`src/rtl/z80_bus_monitor.sv`:
```
// Passive Z80 bus observer: classifies each bus transaction, keeps saturating
// per-class counters and a circular trace of opcode-fetch addresses, and flags
// end of run on fetch past END_ADDR, a sustained HALT, or a fetch watchdog.
module z80_bus_monitor #(
  parameter int                ADDR_W      = 16,
  parameter int                DATA_W      = 8,
  parameter logic [ADDR_W-1:0] END_ADDR    = ADDR_W'('h0050),
  parameter int                CNT_W       = 32,
  parameter int                TRACE_DEPTH = 16,
  parameter int                TIMEOUT     = 1024,
  localparam int               IDX_W       = $clog2(TRACE_DEPTH)
) (
  input  logic              clk,
  input  logic              rst_L,
  input  logic [ADDR_W-1:0] addr_bus,
  input  logic [DATA_W-1:0] data_out,
  input  logic              M1_L,
  input  logic              MREQ_L,
  input  logic              IORQ_L,
  input  logic              RD_L,
  input  logic              WR_L,
  input  logic              RFSH_L,
  input  logic              HALT_L,
  output logic              done,
  output logic [1:0]        status,
  output logic [CNT_W-1:0]  fetch_cnt,
  output logic [CNT_W-1:0]  mem_rd_cnt,
  output logic [CNT_W-1:0]  mem_wr_cnt,
  output logic [CNT_W-1:0]  io_cnt,
  output logic [ADDR_W-1:0] last_pc,
  output logic [DATA_W-1:0] last_wr_data,
  input  logic [IDX_W-1:0]  trace_idx,
  output logic [ADDR_W-1:0] trace_addr,
  output logic              trace_valid
);

  localparam logic [2:0] S_IDLE     = 3'd0;
  localparam logic [2:0] S_RUN      = 3'd1;
  localparam logic [2:0] S_DONE_END = 3'd2;
  localparam logic [2:0] S_HALTED   = 3'd3;
  localparam logic [2:0] S_TMO      = 3'd4;

  // Watchdog only needs to reach TIMEOUT-1; at that value the next idle edge fires.
  localparam int               WD_W    = (TIMEOUT < 2) ? 1 : $clog2(TIMEOUT);
  localparam logic [WD_W-1:0]  WD_LAST = (TIMEOUT < 1) ? '0 : WD_W'(TIMEOUT - 1);
  localparam logic [CNT_W-1:0] CNT_MAX = '1;
  localparam logic [IDX_W:0]   DEPTH   = (IDX_W+1)'(TRACE_DEPTH);

  logic [2:0]        r_state, w_nstate;
  logic [1:0]        r_status, w_nstatus;
  logic              r_done;
  logic              r_prev_act, r_halt_prev;
  logic [WD_W-1:0]   r_wd;
  logic [CNT_W-1:0]  r_fetch_cnt, r_mem_rd_cnt, r_mem_wr_cnt, r_io_cnt;
  logic [ADDR_W-1:0] r_last_pc;
  logic [DATA_W-1:0] r_last_wr_data;
  logic [IDX_W-1:0]  r_wptr;
  logic [IDX_W:0]    r_nent;
  logic [ADDR_W-1:0] r_buf [TRACE_DEPTH];

  logic w_act, w_start, w_fetch, w_mem_rd, w_mem_wr, w_io, w_wd_fire;
  logic [IDX_W-1:0] w_rd_idx;

  // A transaction is counted once, on the first cycle its strobes are seen;
  // refresh (no RD/WR) and interrupt acknowledge (no RD/WR) never qualify.
  assign w_act    = (!MREQ_L || !IORQ_L) && (!RD_L || !WR_L);
  assign w_start  = w_act && !r_prev_act;
  assign w_fetch  = w_start && !M1_L && !MREQ_L && !RD_L;
  assign w_mem_rd = w_start &&  M1_L && !MREQ_L && !RD_L;
  assign w_mem_wr = w_start && !MREQ_L && !WR_L;
  assign w_io     = w_start && !IORQ_L && (!RD_L || !WR_L);

  // A fetch in the firing cycle resets the watchdog instead of tripping it.
  assign w_wd_fire = (TIMEOUT != 0) && !w_fetch && (r_wd == WD_LAST);

  // Index 0 is the newest entry, i.e. the slot just behind the write pointer.
  assign w_rd_idx    = r_wptr - IDX_W'(1) - trace_idx;
  assign trace_addr  = r_buf[w_rd_idx];
  assign trace_valid = ({1'b0, trace_idx} < r_nent);

  assign done         = r_done;
  assign status       = r_status;
  assign fetch_cnt    = r_fetch_cnt;
  assign mem_rd_cnt   = r_mem_rd_cnt;
  assign mem_wr_cnt   = r_mem_wr_cnt;
  assign io_cnt       = r_io_cnt;
  assign last_pc      = r_last_pc;
  assign last_wr_data = r_last_wr_data;

  // Next-state: end address beats HALT beats watchdog; terminal states hold.
  always_comb begin
    w_nstate = r_state;
    case (r_state)
      S_IDLE: if (w_fetch) w_nstate = S_RUN;
      S_RUN: begin
        if (w_fetch && (addr_bus > END_ADDR)) w_nstate = S_DONE_END;
        else if (!HALT_L && r_halt_prev)      w_nstate = S_HALTED;
        else if (w_wd_fire)                   w_nstate = S_TMO;
      end
      default: w_nstate = r_state;
    endcase
  end

  // Status encoding of the next state, so status/done update on the same edge.
  always_comb begin
    w_nstatus = 2'b00;
    case (w_nstate)
      S_DONE_END: w_nstatus = 2'b01;
      S_HALTED:   w_nstatus = 2'b10;
      S_TMO:      w_nstatus = 2'b11;
      default:    w_nstatus = 2'b00;
    endcase
  end

  // State, registered status/done, start-edge and HALT history, watchdog.
  always_ff @(posedge clk or negedge rst_L) begin
    if (!rst_L) begin
      r_state     <= S_IDLE;
      r_status    <= 2'b00;
      r_done      <= 1'b0;
      r_prev_act  <= 1'b0;
      r_halt_prev <= 1'b0;
      r_wd        <= '0;
    end else begin
      r_state     <= w_nstate;
      r_status    <= w_nstatus;
      r_done      <= |w_nstatus;
      r_prev_act  <= w_act;
      r_halt_prev <= !HALT_L;
      if (w_fetch)
        r_wd <= '0;
      else if (r_state == S_RUN && r_wd != WD_LAST)
        r_wd <= r_wd + WD_W'(1);
    end
  end

  // Saturating event counters and last-seen values; these keep running after done.
  always_ff @(posedge clk or negedge rst_L) begin
    if (!rst_L) begin
      r_fetch_cnt    <= '0;
      r_mem_rd_cnt   <= '0;
      r_mem_wr_cnt   <= '0;
      r_io_cnt       <= '0;
      r_last_pc      <= '0;
      r_last_wr_data <= '0;
    end else begin
      if (w_fetch  && r_fetch_cnt  != CNT_MAX) r_fetch_cnt  <= r_fetch_cnt  + CNT_W'(1);
      if (w_mem_rd && r_mem_rd_cnt != CNT_MAX) r_mem_rd_cnt <= r_mem_rd_cnt + CNT_W'(1);
      if (w_mem_wr && r_mem_wr_cnt != CNT_MAX) r_mem_wr_cnt <= r_mem_wr_cnt + CNT_W'(1);
      if (w_io     && r_io_cnt     != CNT_MAX) r_io_cnt     <= r_io_cnt     + CNT_W'(1);
      if (w_fetch)  r_last_pc      <= addr_bus;
      if (w_mem_wr) r_last_wr_data <= data_out;
    end
  end

  // Trace write pointer and saturating entry count.
  always_ff @(posedge clk or negedge rst_L) begin
    if (!rst_L) begin
      r_wptr <= '0;
      r_nent <= '0;
    end else if (w_fetch) begin
      r_wptr <= r_wptr + IDX_W'(1);
      if (r_nent != DEPTH) r_nent <= r_nent + (IDX_W+1)'(1);
    end
  end

  // Trace storage; contents are masked by trace_valid after reset.
  always_ff @(posedge clk) begin
    if (w_fetch) r_buf[r_wptr] <= addr_bus;
  end

endmodule

```
`config.mk`:
```
export PLATFORM = ihp-sg13g2
export DESIGN_NAME = z80_bus_monitor
export DESIGN_NICKNAME = d
export VERILOG_FILES = /design/src/rtl/z80_bus_monitor.sv
export SDC_FILE = /design/constraint.sdc
export NUM_CORES = 1
export LEC_CHECK = 0
export BUFFER_PORTS_ARGS = -buffer_cell sg13g2_buf_2
export CORE_UTILIZATION = 59
export CTS_CLUSTER_DIAMETER = 60
export DETAILED_ROUTE_END_ITERATION = 8
export GPL_ROUTABILITY_DRIVEN = 1
export GPL_TIMING_DRIVEN = 0
export PLACE_DENSITY_LB_ADDON = 0.15
export SKIP_CTS_REPAIR_TIMING = 1
export SLEW_MARGIN = 20
export SYNTH_ARGS = -nofsm -noshare
export SYNTH_HDL_FRONTEND = slang
export SYNTH_SLANG_ARGS = --single-unit
```
`constraint.sdc`:
```
create_clock -name clk -period 1.79 [get_ports clk]
set_input_delay 0.179 -clock clk [delete_from_list [all_inputs] [get_ports clk]]
set_output_delay 0.179 -clock clk [all_outputs]
set_load 0.01 [all_outputs]
```
==> results of run 1 <==
[where the power goes]
| part | internal, W | switching, W |
|---|---|---|
| Combinational | 0.00480 | 0.00256 |
| Sequential | 0.0150 | 0.000524 |
| Clock | 0.00498 | 0.00281 |
| Total | 0.0248 | 0.00589 |
[final cells by class]
type / count / share of cell area
sequential: 435 / 0.464
multi-input combinational: 909 / 0.309
timing repair buffer: 319 / 0.0697
clock buffer: 66 / 0.0610
buffer: 188 / 0.0497
tie: 256 / 0.0405
inverter: 38 / 0.00451
clock inverter: 7 / 0.000870
[metal layers]
| layer | global-route usage | up-vias | wire, microns |
|---|---|---|---|
| Metal1 | - | 7021 | - |
| Metal2 | 0.275 | 6292 | 39300 |
| Metal3 | 0.170 | 176 | 30700 |
| Metal4 | 0.00394 | 2 | 1210 |
| Metal5 | 0 | - | 3 |
[state kept, by name (all words and copies together), names as in the netlist]
name and count:
r_buf 256, fetch_cnt 32, io_cnt 32, mem_rd_cnt 32, mem_wr_cnt 32, last_pc 16
r_wd 10, last_wr_data 8, r_nent 5, r_wptr 4, r_state 3, status 2
done 1, r_halt_prev 1, r_prev_act 1
[placed cells by master, fill, tap and decap left out, drive strengths merged, types with 27 or more instances in the layout]
cell type / count
buf: 563
dfrbpq: 435
inv: 45
mux2: 287
mux4: 80
nand2: 70
nand3: 55
nand4: 51
nor2: 42
nor3: 36
nor4: 27
tiehi: 256
xnor2: 103
[path summary, 6_finish.rpt]
path                                                    to  slack [ns]
worst max-delay path                        trace_addr[14]       -0.14
worst min register to register         r_wd[9]$_DFFE_PN0P_        0.29
min in group asynchronous        mem_rd_cnt[2]$_DFFE_PN0P_        0.27
worst max register to register  mem_wr_cnt[26]$_DFFE_PN0P_        0.12
worst min-delay path                r_buf[0][15]$_DFFE_PP_        0.04
max in group asynchronous          last_pc[10]$_DFFE_PN0P_        0.78
[worst register-to-register path, stage by stage (launching register included)]
cell,delay (ns)
dfrbpq_1,0.17
buf_4,0.09
nor3_1,0.22
buf_2,0.16
buf_1,0.21
nand3_1,0.15
nor4_2,0.13
buf_2,0.15
nand4_1,0.15
xnor2_1,0.12
[metrics by stage]
stage	power, W	hold WS [ns]
global placement	0.0214	0.274
floorplan	0.0201	0.230
finish	0.0307	0.0356
global route	0.0315	0.00218
CTS	0.0296	-0.0716
detailed placement	0.0219	0.280
[cells in the mapped netlist (16+ instances only)]
cell type	count	area, sq um
buf_2	62	562
xnor2_1	103	1500
a21oi_1	24	218
buf_4	40	581
nand4_1	51	555
buf_8	18	425
nand3_1	55	499
buf_1	68	494
inv_1	38	207
nor3_1	29	263
mux2_1	287	5210
nor2_1	38	276
dfrbpq_1	435	21300
and2_1	16	145
xor2_1	22	319
nor4_1	18	196
mux4_1	80	3050
nand2_1	69	501
[cell families after synthesis]
group                  Yosys count  share of synthesized area
XOR/XNOR                       125                     0.0480
multiplexers                   367                      0.218
flip-flops                     435                      0.563
AND/OR/NAND/NOR                368                     0.0964
AO/OA/AOI/OAI                   49                     0.0128
other                            1                   0.000192
buffers and inverters          227                     0.0611
==> impl_metrics.yaml, run 1 <==
setup_path:
  path_common_cell: "buf_2"
  slowest_stage: "xnor2_1"
  rr_worst_depth: 9
  cp.depth: 10
  arrival_ns: 1.75
  crit_type: "register to primary output"
  cp_num_buf_inv: 7
  cp_top_family: "buffers and inverters"
  cp_max_fo: 8
  critical_path.cell_chain: "buf_2 > buf_2 > buf_4 > xor2_1 > xnor2_1 > buf_8 > buf_4 > buf_8 > mux4_1 > buf_2"
  crit_path_max_incr_delay_ns: 0.20
  worstSetupEndpointType: "primary output"
  setup.worst_path.start: "r_wptr[2]$_DFFE_PN0P_"
  cp-start-kind: "register"
  critPathRequiredTime_ns: 1.61
  r2r-start: "r_prev_act$_DFF_PN0_"
pwr:
  power_leakage_nw: 1440
  p_per_area_nw_per_um2: 668
  ir_drop_mv: 29.9
job:
  cap_viol_max_count: 0
placed_design:
  portBuffers: 187
  post_dp_cell_area_sq_um: 42100
  placedCellCount: 2120
  hpwl_microns: 55700
  routabilityCongestion: 0.546
  place_ws_ns: -0.639
die:
  taps: 0
  fp.dieH_microns: 288
  fp.dieW_microns: 288
  start_util: 0.599
  design.core.area_sq_um: 63100
  io_pins: 209
  num_rows: 66
  die_area_sq_um: 83100
drt:
  vias_per_cell: 6.08
  wire_per_inst_microns: 32.1
  drt_iter0_markers: 690
  vias: 13500
  drt-total-wl_microns: 71200
  drc_errors: 0
  drtPass1Iterations: 4
  postRouteAntennaNets: 0
grt:
  grt.total_usage: 0.110
  grt_pass1_wl_microns: 107000
  overflow: 0
  antenna_found_initial: 0
  first_global_vias: 14600
  grt_max_degree: 9
layout:
  drive_above_1_share: 0.190
  fill_cells: 2538
  multi_input_area_sq_um: 14200
  regArea_sq_um: 21300
  fin_area_sq_um: 45900
  layoutNonFillerInstCount: 2218
  diodes: 0
  syn_to_final_growth_pct: 21.3
  final_util: 0.727
  fin_nets: 2249
synth:
  seq_area_frac_synth: 0.563
  yosys_warnings: 1
  synthFlopType: "dfrbpq_1"
  synth_seq_cells: 435
  syn_inst: 1572
  syn_area_per_cell_sq_um: 24.1
  syn-cell-area_sq_um: 37800
  yosysUniqueCellTypes: 37
timing:
  worst_pin_slew_ns: 0.334
  hold_viol: 0
  fmax_ghz: 0.517
  slew_headroom: 0.867
  grt_setup_unrepaired: "yes"
  tns_ns: -1.97
  final_max_slew_viol_count: 0
  fanout_violations: 0
  fin_ws_ns: -0.144
  finalCriticalPeriod_ns: 1.93
  fin_crit_sh: 1.08
  report.final.setup_viol: 16
  skew_ns: 0.0112
cts:
  cts_inserted_buffers: 65
  clockBufferDepth: 3
  tritoncts: "built"
  clkLatencyLatePin_ns: 0.34
  ctsHtreeMaxLevel: 3
  clockRootBuffer: "buf_8"
  clock-sinks: 435
  clk_pin_slew_ns: 0.03
worst_hold_path:
  whs_path_depth: 2
  hp-start: "addr_bus[15]"
  min_path_type: "input port to register"
outcome:
  status: "finished with violations"
  violations: "setup timing"
Power figures use the tool's default switching activity.
==> run 2: changes to the inputs <==
--- a/config.mk
+++ b/config.mk
@@ -5,6 +5,7 @@
 export SDC_FILE = /design/constraint.sdc
 export NUM_CORES = 1
 export LEC_CHECK = 0
+export ABC_AREA = 1
 export BUFFER_PORTS_ARGS = -buffer_cell sg13g2_buf_2
 export CORE_UTILIZATION = 59
 export CTS_CLUSTER_DIAMETER = 60
==> run 2 against run 1 <==
  * The flow still finishes with violations (setup timing)
  * Synthesized area increased by 2.9%
  * Count of clock-buffer cells in the layout increased by 1
  * Core utilization grew 6.6 points
  * Non-clock buffer count up 255
  * Sequential share of layout area decreased by 5.0 points
  * Die area rose by 2.5%
  * Largest power group unchanged
  * Setup slack worse by 1.0 ns
  * Combinational power grew 9.6%
  * Register-to-register slack lost 1.3 ns
  * Maximum frequency down 34%
  * Cell area is 12% higher
  * Synthesized cell count rose by 56%
==> impl_metrics.yaml, run 2 <==
outcome:
  status: "finished with violations"
  violations: "setup timing"
timing:
  final_max_slew_viol_count: 0
  report.final.setup_viol: 142
  fanout_violations: 0
  fmax_ghz: 0.339
  worst_pin_slew_ns: 0.418
  tns_ns: -84.89
  hold_viol: 0
  slew_headroom: 0.833
  grt_setup_unrepaired: "yes"
  fin_ws_ns: -1.16
  finalCriticalPeriod_ns: 2.95
  skew_ns: 0.0136
  fin_crit_sh: 1.65
grt:
  grt.total_usage: 0.134
  antenna_found_initial: 0
  grt_max_degree: 9
  overflow: 0
  grt_pass1_wl_microns: 134000
  first_global_vias: 19000
synth:
  yosys_warnings: 1
  syn_area_per_cell_sq_um: 15.9
  syn-cell-area_sq_um: 38900
  synth_top_area_share: 0.548
  synth_seq_cells: 435
  synthFlopType: "dfrbpq_1"
  synth_most_common_cell: "nand2_1"
  syn_inst: 2455
  yosysUniqueCellTypes: 32
  synth_common_cells: "nand2_1 (509), dfrbpq_1 (435), o21ai_1 (416)"
  seq_area_frac_synth: 0.548
  synth_top_area_cell: "dfrbpq_1"
  ys_top_cells_by_area: "dfrbpq_1 (55%), o21ai_1 (9.7%), nand2_1 (9.5%)"
die:
  taps: 0
  design.core.area_sq_um: 64900
  io_pins: 209
  num_rows: 67
  fp.dieH_microns: 292
  die_area_sq_um: 85200
  start_util: 0.600
  fp.dieW_microns: 292
setup_path:
  r2r_slack_ns: -1.16
  cp_num_buf_inv: 7
  setup.worst_path.start: "mem_rd_cnt[0]$_DFFE_PN0P_"
  crit_path_max_incr_delay_ns: 0.20
  slowest_stage: "dfrbpq_2"
  r2r_end: "mem_rd_cnt[15]$_DFFE_PN0P_"
  rr_worst_depth: 23
  r2r-start: "mem_rd_cnt[0]$_DFFE_PN0P_"
  crit_type: "register to register"
  cp.depth: 23
  cp_max_fo: 5
  critical_path.cell_chain: "nand2_2 > nor3_2 > nand4_1 > buf_2 > nor3_2 > nand4_1 > buf_4 > nor3_2 > nand4_1 > buf_2 > nor3_2 > nand4_1 > nor2_2 > nand3_1 > nor2b_2 > buf_8 > nand4_1 > nand2_2 > buf_8 > buf_8 > buf_8 > nand2_2 > nand2_2"
  arrival_ns: 3.18
  path_common_cell: "nand4_1"
  critPathRequiredTime_ns: 2.02
  cp_top_family: "simple AND/OR/NAND/NOR gates"
  critical_path.endpoint: "mem_rd_cnt[15]$_DFFE_PN0P_"
  worstSetupEndpointType: "register"
  cp-start-kind: "register"
cts:
  cts_inserted_buffers: 65
  clkLatencyLatePin_ns: 0.35
  clock-sinks: 435
  tritoncts: "built"
  clockBufferDepth: 3
  clk_pin_slew_ns: 0.03
  ctsHtreeMaxLevel: 3
  clockRootBuffer: "buf_8"
pwr:
  clkPwrFrac: 0.252
  net-switching-power_w: 0.00761
  ir_drop_mv: 14.7
  swShare: 0.246
  combPwrFrac: 0.261
  p_per_area_nw_per_um2: 601
  p_seq_frac: 0.487
  power_leakage_nw: 1270
  p_int_w: 0.0233
drt:
  drt_iter0_markers: 1638
  postRouteAntennaNets: 0
  vias_per_cell: 6.14
  wire_per_inst_microns: 29.7
  drt-total-wl_microns: 98900
  drc_errors: 0
  drtPass1Iterations: 5
  vias: 20500
layout:
  drive_above_1_share: 0.220
  syn_to_final_growth_pct: 32.3
  layoutNonFillerInstCount: 3334
  largest_register_ffs: 256
  top_register: "r_buf"
  fin_nets: 3366
  diodes: 0
  layout_commonest_cell: "dfrbpq_1"
  final_cell_mix: "dfrbpq_1 (419), o21ai_1 (416), nand2_1 (393)"
placed_design:
  routabilityCongestion: 0.592
  placedCellCount: 3095
  hpwl_microns: 69800
  portBuffers: 207
worst_hold_path:
  min_path_type: "input port to register"
  whs_path_depth: 3
job:
  cap_viol_max_count: 0
[run 2: cell count changes after synthesis, sizes merged, moves of 22 or more]
| cell | previous run | this run |
|---|---|---|
| nor3 | 36 | 58 |
| xnor2 | 103 | 76 |
| nor2b | 14 | 189 |
| o21ai | 13 | 416 |
| inv | 38 | 112 |
| nand2 | 70 | 519 |
| and2 | 16 | 87 |
| a21oi | 24 | 123 |
| mux2 | 287 | 8 |
| nor2 | 42 | 65 |
| mux4 | 80 | 0 |
[run 2: worst min-delay path by stage]
stage	from	to	slack, ns
floorplan	HALT_L	r_halt_prev$_DFF_PN0_	0.24
global placement	r_nent[3]$_DFFE_PN0P_	r_nent[3]$_DFFE_PN0P_	0.27
detailed placement	r_buf[8][1]$_DFFE_PP_	r_buf[8][1]$_DFFE_PP_	0.28
CTS	HALT_L	r_halt_prev$_DFF_PN0_	-0.07
global route	data_out[7]	last_wr_data[7]$_DFFE_PN0P_	0.03
finish	addr_bus[12]	last_pc[12]$_DFFE_PN0P_	0.05
[run 2: worst min-delay path: cells and delay by family]
| kind | cells | cell delay, ns |
|---|---|---|
| AO/OA/AOI/OAI | 1 | 0.08 |
| buffers and inverters | 2 | 0.12 |
[run 2: cell families (layout without fill, tap and decap cells)]
kind of cell           count (synthesis)  count (layout)  share of synthesized area
XOR/XNOR                             100             100                     0.0373
flip-flops                           435             435                      0.548
AO/OA/AOI/OAI                        551             551                      0.129
AND/OR/NAND/NOR                     1038            1038                      0.222
other                                  1             256                   0.000186
multiplexers                           8               8                    0.00373
buffers and inverters                322             946                     0.0606
[run 2: layout make-up]
type | count | area [sq um]
flip-flops and latches | 435 | 21300
multi-input cells | 1697 | 16300
fillers | 2450 | 13400
repair buffers | 561 | 6330
clock buffers | 67 | 2800
plain buffers | 201 | 2240
tie cells | 256 | 1860
inverters | 112 | 648
clock inverters | 5 | 30.8
[run 2: power by group through the flow]
stage	Combinational [W]	Clock (W)	Sequential, W
6_report	0.00807	0.00781	0.0151
5_1_grt	0.00851	0.00812	0.0151
4_1_cts	0.00535	0.00777	0.0150
3_5_place_dp	0.00530	0	0.0151
3_3_place_gp	0.00474	0	0.0151
2_1_floorplan	0.00291	0	0.0151
[run 2: layer usage]
| metal | share of wire | vias up | routed length, microns | track usage |
|---|---|---|---|---|
| Metal2 | 0.51 | 9674 | 50800 | 0.329 |
| Metal5 | 0.00043 | - | 43 | 0 |
| Metal3 | 0.42 | 918 | 41400 | 0.212 |
| Metal4 | 0.068 | 8 | 6720 | 0.00628 |
| Metal1 | - | 9856 | - | - |
[run 2: metrics by stage]
step / total power [W] / setup WS (ns) / hold slack (ns) / cell area [sq um] / utilization
after CTS: 0.0282 / -1.40 / -0.0746 / 47200 / 0.727
final: 0.0309 / -1.16 / 0.0526 / 51500 / 0.793
after global routing: 0.0318 / -1.39 / 0.0272 / 51500 / 0.793
after detailed placement: 0.0204 / -1.34 / 0.279 / 44400 / 0.684
after floorplan: 0.0180 / -0.713 / 0.238 / 41200 / -
after global placement: 0.0199 / -0.991 / 0.274 / 43100 / 0.664
==> run 3: changes to the inputs <==
--- a/config.mk
+++ b/config.mk
@@ -6,7 +6,7 @@
 export NUM_CORES = 1
 export LEC_CHECK = 0
 export ABC_AREA = 1
-export BUFFER_PORTS_ARGS = -buffer_cell sg13g2_buf_2
+export BUFFER_PORTS_ARGS = -buffer_cell sg13g2_buf_4
 export CORE_UTILIZATION = 59
 export CTS_CLUSTER_DIAMETER = 60
 export DETAILED_ROUTE_END_ITERATION = 8
==> run 3 against run 2 <==
  * The run ends with fanout limit, setup timing unresolved
  * Worst hold slack worse by 0.0069 ns
  * Sequential cell count stayed put
  * Die area did not move
  * Non-clock buffer count shrank 22
  * Sequential share of layout area down 2.0 points
  * Clock power increased by 27%
  * Combinational power up 19%
  * Clock skew down 0.0031 ns
  * Setup slack got worse by 0.051 ns
  * Global-route usage is 0.24 points higher
  * Register-to-register slack got worse by 0.05 ns
  * First-iteration DRC count grew 14%
  * Critical path type unchanged
  * Largest cell class unchanged
==> impl_metrics.yaml, run 3 (synthesis results as in run 2) <==
setup_path:
  critPathRequiredTime_ns: 2.07
  crit_type: "register to register"
  cp_max_fo: 8
  cp-start-kind: "register"
  slowest_stage: "dfrbpq_2"
  crit_path_max_incr_delay_ns: 0.21
  cp_top_family: "simple AND/OR/NAND/NOR gates"
  critical_path.cell_chain: "nand2_2 > nor3_2 > nand4_1 > buf_2 > nor3_2 > nand4_1 > buf_4 > nor3_2 > nand4_1 > buf_2 > nor3_2 > nand4_1 > buf_4 > nor2_2 > nand3_1 > nor2b_2 > buf_8 > nand4_1 > nand2_2 > buf_8 > buf_16 > nand2_1 > nand2_1"
  arrival_ns: 3.28
  worstSetupEndpointType: "register"
  r2r-start: "mem_rd_cnt[0]$_DFFE_PN0P_"
  rr_worst_depth: 23
  cp_num_buf_inv: 7
  path_common_cell: "nand4_1"
  r2r_slack_ns: -1.21
  r2r_end: "mem_rd_cnt[12]$_DFFE_PN0P_"
layout:
  diodes: 0
  layoutNonFillerInstCount: 3332
  layout_commonest_cell: "dfrbpq_1"
  fin_nets: 3353
  largest_register_ffs: 256
  drive_above_1_share: 0.245
  final_cell_mix: "dfrbpq_1 (419), o21ai_1 (416), nand2_1 (401)"
  syn_to_final_growth_pct: 39.0
  final_util: 0.833
  top_register: "r_buf"
cts:
  clkLatencyLatePin_ns: 0.41
  clockBufferDepth: 3
  clock-sinks: 435
  tritoncts: "built"
  ctsHtreeMaxLevel: 4
  clockRootBuffer: "buf_8"
  cts_inserted_buffers: 74
  clk_pin_slew_ns: 0.03
pwr:
  ir_drop_mv: 25.4
  power_leakage_nw: 1230
  p_per_area_nw_per_um2: 639
timing:
  worst_pin_slew_ns: 0.415
  slew_headroom: 0.835
  final_max_slew_viol_count: 0
  fmax_ghz: 0.334
  fanout_violations: 1
  report.final.setup_viol: 141
  skew_ns: 0.0105
  grt_setup_unrepaired: "yes"
  fin_ws_ns: -1.21
  finalCriticalPeriod_ns: 3.00
  fin_crit_sh: 1.67
  hold_viol: 0
die:
  design.core.area_sq_um: 64900
  num_rows: 67
  fp.dieW_microns: 292
  start_util: 0.600
  fp.dieH_microns: 292
  io_pins: 209
  taps: 0
  die_area_sq_um: 85200
drt:
  drtPass1Iterations: 7
  wire_per_inst_microns: 31.3
  vias_per_cell: 6.33
  drt-total-wl_microns: 104000
  drt_iter0_markers: 1871
  drc_errors: 0
  vias: 21100
  postRouteAntennaNets: 0
grt:
  grt_pass1_wl_microns: 136000
  antenna_found_initial: 0
  first_global_vias: 19300
  grt_max_degree: 17
  overflow: 0
  grt.total_usage: 0.136
outcome:
  violations: "fanout limit, setup timing"
  status: "finished with violations"
worst_hold_path:
  hold-path-endpoint: "r_prev_act$_DFF_PN0_"
  min_path_type: "input port to register"
  whs_path_depth: 4
  hp-start: "IORQ_L"
placed_design:
  placedCellCount: 3093
  portBuffers: 207
  hpwl_microns: 69600
  routabilityCongestion: 0.587
job:
  cap_viol_max_count: 0
==> run 3: area by class of cell <==
cell class	count	area (sq um)
buffer	198	2340
fill	2042	10800
multi-input combinational	1697	16600
inverter	112	644
tie	256	1860
clock buffer	83	3720
sequential	435	21300
timing repair buffer	542	7560
clock inverter	9	54.4
==> run 3: routing by layer <==
metal / vias to the layer above / wire length [microns] / track usage
Metal1: 9840 / - / -
Metal2: 10100 / 52800 / 0.329
Metal3: 1157 / 42800 / 0.217
Metal4: 15 / 8510 / 0.0105
Metal5: - / 78 / 0
==> run 3: power by group <==
part | internal (W) | switching [W] | total, W
combinational | 0.00487 | 0.00471 | 0.00958
sequential | 0.0146 | 0.000467 | 0.0151
clock | 0.00667 | 0.00323 | 0.00990
==> run 3: worst max path at each step <==
stage	endpoint	depth (start not counted)	from
floorplan	mem_rd_cnt[25]$_DFFE_PN0P_	22	mem_rd_cnt[0]$_DFFE_PN0P_
CTS	io_cnt[9]$_DFFE_PN0P_	25	io_cnt[0]$_DFFE_PN0P_
detailed placement	io_cnt[9]$_DFFE_PN0P_	25	io_cnt[0]$_DFFE_PN0P_
finish	mem_rd_cnt[12]$_DFFE_PN0P_	23	mem_rd_cnt[0]$_DFFE_PN0P_
global placement	mem_rd_cnt[4]$_DFFE_PN0P_	22	mem_rd_cnt[0]$_DFFE_PN0P_
global route	mem_rd_cnt[12]$_DFFE_PN0P_	23	mem_rd_cnt[0]$_DFFE_PN0P_
==> run 3: through the flow <==
step,worst slack [ns],hold slack [ns],area (sq um),TNS (ns),power (W)
4_1_cts,-1.35,-0.109,49300,-141.74,0.0305
2_1_floorplan,-0.713,0.238,41200,-41.41,0.0180
3_3_place_gp,-1.01,0.275,44200,-86.74,0.0202
6_report,-1.21,0.0457,54100,-83.72,0.0346
3_5_place_dp,-1.32,0.278,45500,-156.11,0.0208
5_1_grt,-1.40,0.0393,54100,-106.24,0.0354
==> run 3: worst reg2reg max path, stage by stage, from the launching register on <==
cell      delay [ns]
dfrbpq_2        0.21
nand2_2         0.07
nor3_2          0.13
nand4_1         0.11
buf_2           0.12
nor3_2          0.15
nand4_1         0.18
buf_4           0.13
nor3_2          0.15
nand4_1         0.12
buf_2           0.12
nor3_2          0.14
nand4_1         0.14
buf_4           0.12
nor2_2          0.09
nand3_1         0.13
nor2b_2         0.09
buf_8           0.09
nand4_1         0.14
nand2_2         0.13
buf_8           0.11
buf_16          0.08
nand2_1         0.07
nand2_1         0.07
